File: src/rtl/xb_io_fifo_slv.sv
// ---------------------------------------------------------------------------
// xb_io_fifo_slv
//
// Extended-I/O responder that lets AVR core firmware push bytes into a small
// FIFO through three memory-mapped registers, while fabric logic drains the
// FIFO over a valid/ready byte stream.
//
// Register map (low address byte, decoded only when core_dm_sel is low):
//   CTRL_ADDR  R/W  [0] EN, [1] FLUSH (write-1 pulse, reads 0), [2] IE
//   STAT_ADDR  R    [0] EMPTY, [1] FULL, [2] OVF (sticky, write 1 to clear)
//   DATA_ADDR  W pushes a byte; R returns the occupancy count
//
// Ports:
//   clk, rst            core clock, synchronous active-high reset
//   core_ramadr_lo8     core data-space address, low byte
//   core_dm_sel         high = access targets data memory, not this block
//   core_ramre/ramwe    core read / write strobes
//   core_dbusout        core write data
//   xb_io_dbusout       read data toward the core read mux (0 when idle)
//   xb_io_out_en        read mux select, high on a decoded read
//   strm_valid/data     FIFO head toward the fabric consumer
//   strm_ready          fabric consumer accepts the head byte
//   xb_irq              registered level interrupt
// ---------------------------------------------------------------------------
module xb_io_fifo_slv #(
  parameter logic [7:0] CTRL_ADDR = 8'hE0,
  parameter logic [7:0] STAT_ADDR = 8'hE1,
  parameter logic [7:0] DATA_ADDR = 8'hE2,
  parameter int         DEPTH     = 16,
  parameter int         AW        = 4
) (
  input  logic       clk,
  input  logic       rst,
  input  logic [7:0] core_ramadr_lo8,
  input  logic       core_dm_sel,
  input  logic       core_ramre,
  input  logic       core_ramwe,
  input  logic [7:0] core_dbusout,
  output logic [7:0] xb_io_dbusout,
  output logic       xb_io_out_en,
  output logic       strm_valid,
  output logic [7:0] strm_data,
  input  logic       strm_ready,
  output logic       xb_irq
);

  localparam logic [AW:0] FULL_CNT = (AW+1)'(DEPTH);

  // Control/status state
  logic          en_q, en_d;
  logic          ie_q, ie_d;
  logic          ovf_q, ovf_d;
  logic          irq_q, irq_d;
  logic [AW-1:0] wr_ptr_q, wr_ptr_d;
  logic [AW-1:0] rd_ptr_q, rd_ptr_d;
  logic [AW:0]   cnt_q, cnt_d;

  // Storage is never reset; only the pointers and count define contents.
  logic [7:0]    mem_q [DEPTH];

  // Address decode
  logic hit_ctrl, hit_stat, hit_data;
  logic wr_ctrl, wr_stat, wr_data;
  logic empty, full;
  logic flush, push_req, pop, push;
  logic [7:0] rd_mux;

  // Bits 7:3 of the write bus carry no register state.
  logic unused_wdata;
  assign unused_wdata = ^core_dbusout[7:3];

  assign hit_ctrl = !core_dm_sel && (core_ramadr_lo8 == CTRL_ADDR);
  assign hit_stat = !core_dm_sel && (core_ramadr_lo8 == STAT_ADDR);
  assign hit_data = !core_dm_sel && (core_ramadr_lo8 == DATA_ADDR);

  assign wr_ctrl = core_ramwe && hit_ctrl;
  assign wr_stat = core_ramwe && hit_stat;
  assign wr_data = core_ramwe && hit_data;

  assign empty = (cnt_q == '0);
  assign full  = (cnt_q == FULL_CNT);

  assign strm_valid = en_q && !empty;
  assign strm_data  = mem_q[rd_ptr_q];

  assign flush    = wr_ctrl && core_dbusout[1];
  assign pop      = strm_valid && strm_ready;
  assign push_req = wr_data && en_q;
  // A pop in the same cycle frees the slot a full-FIFO push needs.
  assign push     = push_req && (!full || pop);

  // Zero-latency read mux
  always_comb begin
    rd_mux = 8'h00;
    if (hit_ctrl)      rd_mux = {5'b0, ie_q, 1'b0, en_q};
    else if (hit_stat) rd_mux = {5'b0, ovf_q, full, empty};
    else if (hit_data) rd_mux = 8'(cnt_q);
  end

  assign xb_io_out_en  = core_ramre && (hit_ctrl || hit_stat || hit_data);
  assign xb_io_dbusout = xb_io_out_en ? rd_mux : 8'h00;

  // Next-state logic
  always_comb begin
    en_d     = en_q;
    ie_d     = ie_q;
    ovf_d    = ovf_q;
    wr_ptr_d = wr_ptr_q;
    rd_ptr_d = rd_ptr_q;
    cnt_d    = cnt_q;

    if (wr_ctrl) begin
      en_d = core_dbusout[0];
      ie_d = core_dbusout[2];
    end

    if (wr_stat && core_dbusout[2]) ovf_d = 1'b0;
    // A fresh overflow outranks a clear landing in the same cycle.
    if (push_req && full && !pop)   ovf_d = 1'b1;

    if (flush) begin
      wr_ptr_d = '0;
      rd_ptr_d = '0;
      cnt_d    = '0;
    end else begin
      if (push) wr_ptr_d = wr_ptr_q + AW'(1);
      if (pop)  rd_ptr_d = rd_ptr_q + AW'(1);
      case ({push, pop})
        2'b10:   cnt_d = cnt_q + (AW+1)'(1);
        2'b01:   cnt_d = cnt_q - (AW+1)'(1);
        default: cnt_d = cnt_q;
      endcase
    end

    // Registered from the present flags, so irq trails them by one edge.
    irq_d = ie_q && en_q && (empty || ovf_q);
  end

  // State registers
  always_ff @(posedge clk) begin
    if (rst) begin
      en_q     <= 1'b0;
      ie_q     <= 1'b0;
      ovf_q    <= 1'b0;
      irq_q    <= 1'b0;
      wr_ptr_q <= '0;
      rd_ptr_q <= '0;
      cnt_q    <= '0;
    end else begin
      en_q     <= en_d;
      ie_q     <= ie_d;
      ovf_q    <= ovf_d;
      irq_q    <= irq_d;
      wr_ptr_q <= wr_ptr_d;
      rd_ptr_q <= rd_ptr_d;
      cnt_q    <= cnt_d;
    end
  end

  // FIFO storage
  always_ff @(posedge clk) begin
    if (!rst && push && !flush) mem_q[wr_ptr_q] <= core_dbusout;
  end

  assign xb_irq = irq_q;

endmodule

File: config.mk
export PLATFORM = ihp-sg13g2
export DESIGN_NAME = xb_io_fifo_slv
export DESIGN_NICKNAME = d
export VERILOG_FILES = /design/src/rtl/xb_io_fifo_slv.sv
export SDC_FILE = /design/constraint.sdc
export NUM_CORES = 1
export LEC_CHECK = 0
export ABC_AREA = 1
export BUFFER_PORTS_ARGS = -buffer_cell sg13g2_buf_2
export CAP_MARGIN = 20
export CORE_MARGIN = 25
export CORE_UTILIZATION = 55
export DETAILED_ROUTE_END_ITERATION = 10
export GPL_ROUTABILITY_DRIVEN = 0
export GPL_TIMING_DRIVEN = 0
export PLACE_DENSITY = 0.81
export RECOVER_POWER = 50
export REMOVE_ABC_BUFFERS = 1
export SYNTH_ARGS = -nofsm -noshare
export SYNTH_HDL_FRONTEND = slang
export SYNTH_SLANG_ARGS = --single-unit
File: constraint.sdc
create_clock -name clk -period 3.4 [get_ports clk]
set_clock_uncertainty 0.15 [all_clocks]
set_input_delay 0.17 -clock clk [delete_from_list [all_inputs] [get_ports clk]]
set_output_delay 0.17 -clock clk [all_outputs]
set_load 0.05 [all_outputs]
==> impl_metrics.toml <==
[clock_network]
clk_latency_ps = 370
cts_num_sinks = 149
clk_path_buf_depth = 3
post_cts_resized = 0
cts_tree = "built"
cts-root-buf = "buf_8"
cts_inserted_buffers = 49
clkSlewWorstSetupHoldPaths_ps = 20
h-tree-depth = 5

[sta]
period_share_pct = 84.33
setup_tns_ps = 0
hold_viol_final = 0
drv_fanout = 1
relSlewSlack_pct = 65.33
slew_viol_final = 0
final-setup-viol-count = 0
tightest_slew_ps = 869.4
timing.fmax_mhz = 348.8
rsz0062_at_grt = "no"
period_minus_slack_ps = 2867

[synthesis]
syn_avg_cell_area_um2 = 15.81
synth_seq_cells = 149
synth.distinct_cells = 32
syn_inst = 848
yosysSeqAreaShare_pct = 54.44
syn-cell-area_um2 = 13410
yosysWarnings = 1

[final_layout]
num_antenna_cells = 0
layout.nets = 1138
drive_gt1_share_pct = 7.200
syn_to_final_growth_pct = 23.41
n_fill_cell = 1079
fin_cells = 1125

[global_route]
antenna_found_initial = 0
grt_max_degree = 17
grt_pass1_vias = 6420
grt_pass1_wl_mm = 45.45
groute.usage.overall_pct = 9.557
grt_overflow = 0

[placement]
hpwl_mm = 20.83
place_inst = 1054
portBuffers = 37

[worst_setup_path]
worstPathArrival_ps = 2550
crit_buf_inv = 9
crit_family = "buffers and inverters"
cp_slowest_stage_delay_ps = 240
critical_path_class = "reg2out"
path_cells = "buf_1 -> buf_1 -> buf_1 -> inv_1 -> buf_1 -> buf_1 -> buf_1 -> buf_1 -> nand2_1 -> nand3_1 -> nand3_1 -> and2_1 -> a22oi_1 -> buf_2"
cpMaxStageDelayCell = "buf_1"
end_kind = "output pin"
critPathMaxFanout = 8
worstSetupStartpointType = "flop"
cpMostUsedCell = "buf_1"
required_ps = 3080

[floorplanning]
rows = 40
die_w_um = 206.1
fp.dieH_um = 206.1
start_util_pct = 57.02
nWellTaps = 0
num_io_pins = 41
core_area_um2 = 23510
die_area_um2 = 42490

[power]
ir_drop_mv = 3.502
power_density_nw_per_um2 = 267.7
power.leakage_nw = 538.1

[outcome]
outcome = "finished, violations left"
violations = "fanout limit"

[detailed_routing]
wl_per_cell_um = 26.57
remaining_drc_errors = 0
ant_nets = 0
drt_iter0_drc = 531
vias_per_cell = 5.964
vias = 6709
wl_mm = 29.89
dr.pass1.iters = 5

[worst_hold_path]
min_path_type = "in2reg"

[run]
max_cap_violations = 0
==> cell usage in the layout, fill, tap and decap left out, types with 6 or more instances in the layout <==
master and n:
inv_1 93, o21ai_1 136, a21oi_1 71, buf_8 33
nor2b_1 6, buf_1 86, dlygate4sd3_1 11, buf_16 16
buf_2 26, dfrbpq_1 149, nand3_1 58, a22oi_1 6
tiehi 149, nor3_1 12, nor2_1 51, and2_1 7
nand2_1 151, mux2_1 34
==> flip-flops by register name, summed over array words and instances, names as in the netlist, named ones only <==
signal / cells
mem_q: 128
wr_ptr_q: 4
en_q: 1
xb_irq: 1
ie_q: 1
rd_ptr_q: 4
ovf_q: 1
cnt_q: 5
==> metal layers <==
layer   wire (um)  GRT usage, %  vias to the layer above
Metal4       2256        0.7492                       10
Metal5         74             0                        -
Metal1          -             -                     3318
Metal3      11960         13.85                      291
Metal2      15600         24.92                     3090
==> final cells by class <==
cell class / instances / area [um2] / share of cell area (%)
Sequential cell: 149 / 7299 / 44.11
Multi-Input combinational cell: 558 / 5088 / 30.75
Clock buffer: 49 / 1504 / 9.090
Tie cell: 152 / 1103 / 6.667
Timing Repair Buffer: 123 / 1040 / 6.283
Inverter: 83 / 453.6 / 2.741
Clock inverter: 11 / 59.88 / 0.3618
==> cell usage after synthesis <==
cell type	n	area share, %
xnor2_1	4	0.43
inv_1	81	3.3
nand3b_1	2	0.19
nor4_2	2	0.32
and3_1	2	0.19
buf_1	42	2.3
a21oi_1	71	4.8
dfrbpq_1	149	54
nand2b_1	4	0.27
nand3_1	58	3.9
buf_8	3	0.53
nor3_2	1	0.12
mux2_1	34	4.6
inv_2	2	0.11
nand2_2	4	0.32
buf_2	9	0.61
nor2b_1	5	0.34
nor2b_2	1	0.095
xor2_1	2	0.22
and2_1	7	0.47
a22oi_1	6	0.49
nor2_1	45	2.4
buf_4	2	0.22
o21ai_1	136	9.2
nand4_1	2	0.16
nor2_2	10	0.81
a221oi_1	1	0.11
nor3_1	11	0.74
tiehi	1	0.054
tielo	1	0.054
nor4_1	2	0.16
nand2_1	148	8.0
==> cell families after synthesis <==
group / share of synthesized area, %
buffers and inverters: 7.023
multiplexers: 4.601
XOR/XNOR: 0.6495
AO/OA/AOI/OAI: 14.60
flip-flops: 54.44
other: 0.1083
AND/OR/NAND/NOR: 18.58
==> through the flow <==
stage	power, W	util [%]	hold WS (ps)	worst slack [ps]	cell area (um2)
floorplan	0.002370	-	75.85	927.1	14010
global placement	0.002390	61.01	124.2	16.80	14350
detailed placement	0.002393	63.33	129.3	972.8	14890
CTS	0.004429	70.74	5.516	535.4	16630
global route	0.004528	70.37	3.433	338.5	16550
finish	0.004430	70.37	16.62	532.8	16550
==> worst paths after layout <==
check	slack, ps	end	startpoint	cells past startpoint
setup / recovery	530	strm_data[1]	flop	14
hold / removal	20	mem_q[5][1]	core_dbusout[1]	3
setup reg to reg	710	mem_q[13][5]	cnt_q[2]	14
hold reg to reg	140	mem_q[15][0]	mem_q[15][0]	2
==> report_power, final <==
part | internal, W | switching [W]
Combinational | 0.0000153 | 0.0000470
Clock | 0.00140 | 0.000640
Sequential | 0.00232 | 0.0000000209
==> worst reg2reg max path, stage delays in order, from the launching register on <==
cell      delay [ps]
dfrbpq_1         240
nor2_1            90
nand3_1          100
nand2_1           80
nor2b_1          160
inv_1             90
nand2_1           70
nand2_1           90
nor2_1           200
inv_1            110
nor4_1           430
buf_1            330
buf_1            270
nor2_1           100
a21oi_1           80
==> repair_timing <==
| item | in CTS | in global routing |
|---|---|---|
| hold buffers | 11 | 0 |
| hold endpoints to repair | 34 | 0 |
| setup buffers | 0 | 0 |
| endpoints found under the setup margin | 0 | 0 |
No activity file was read; power rests on OpenSTA's default activity.
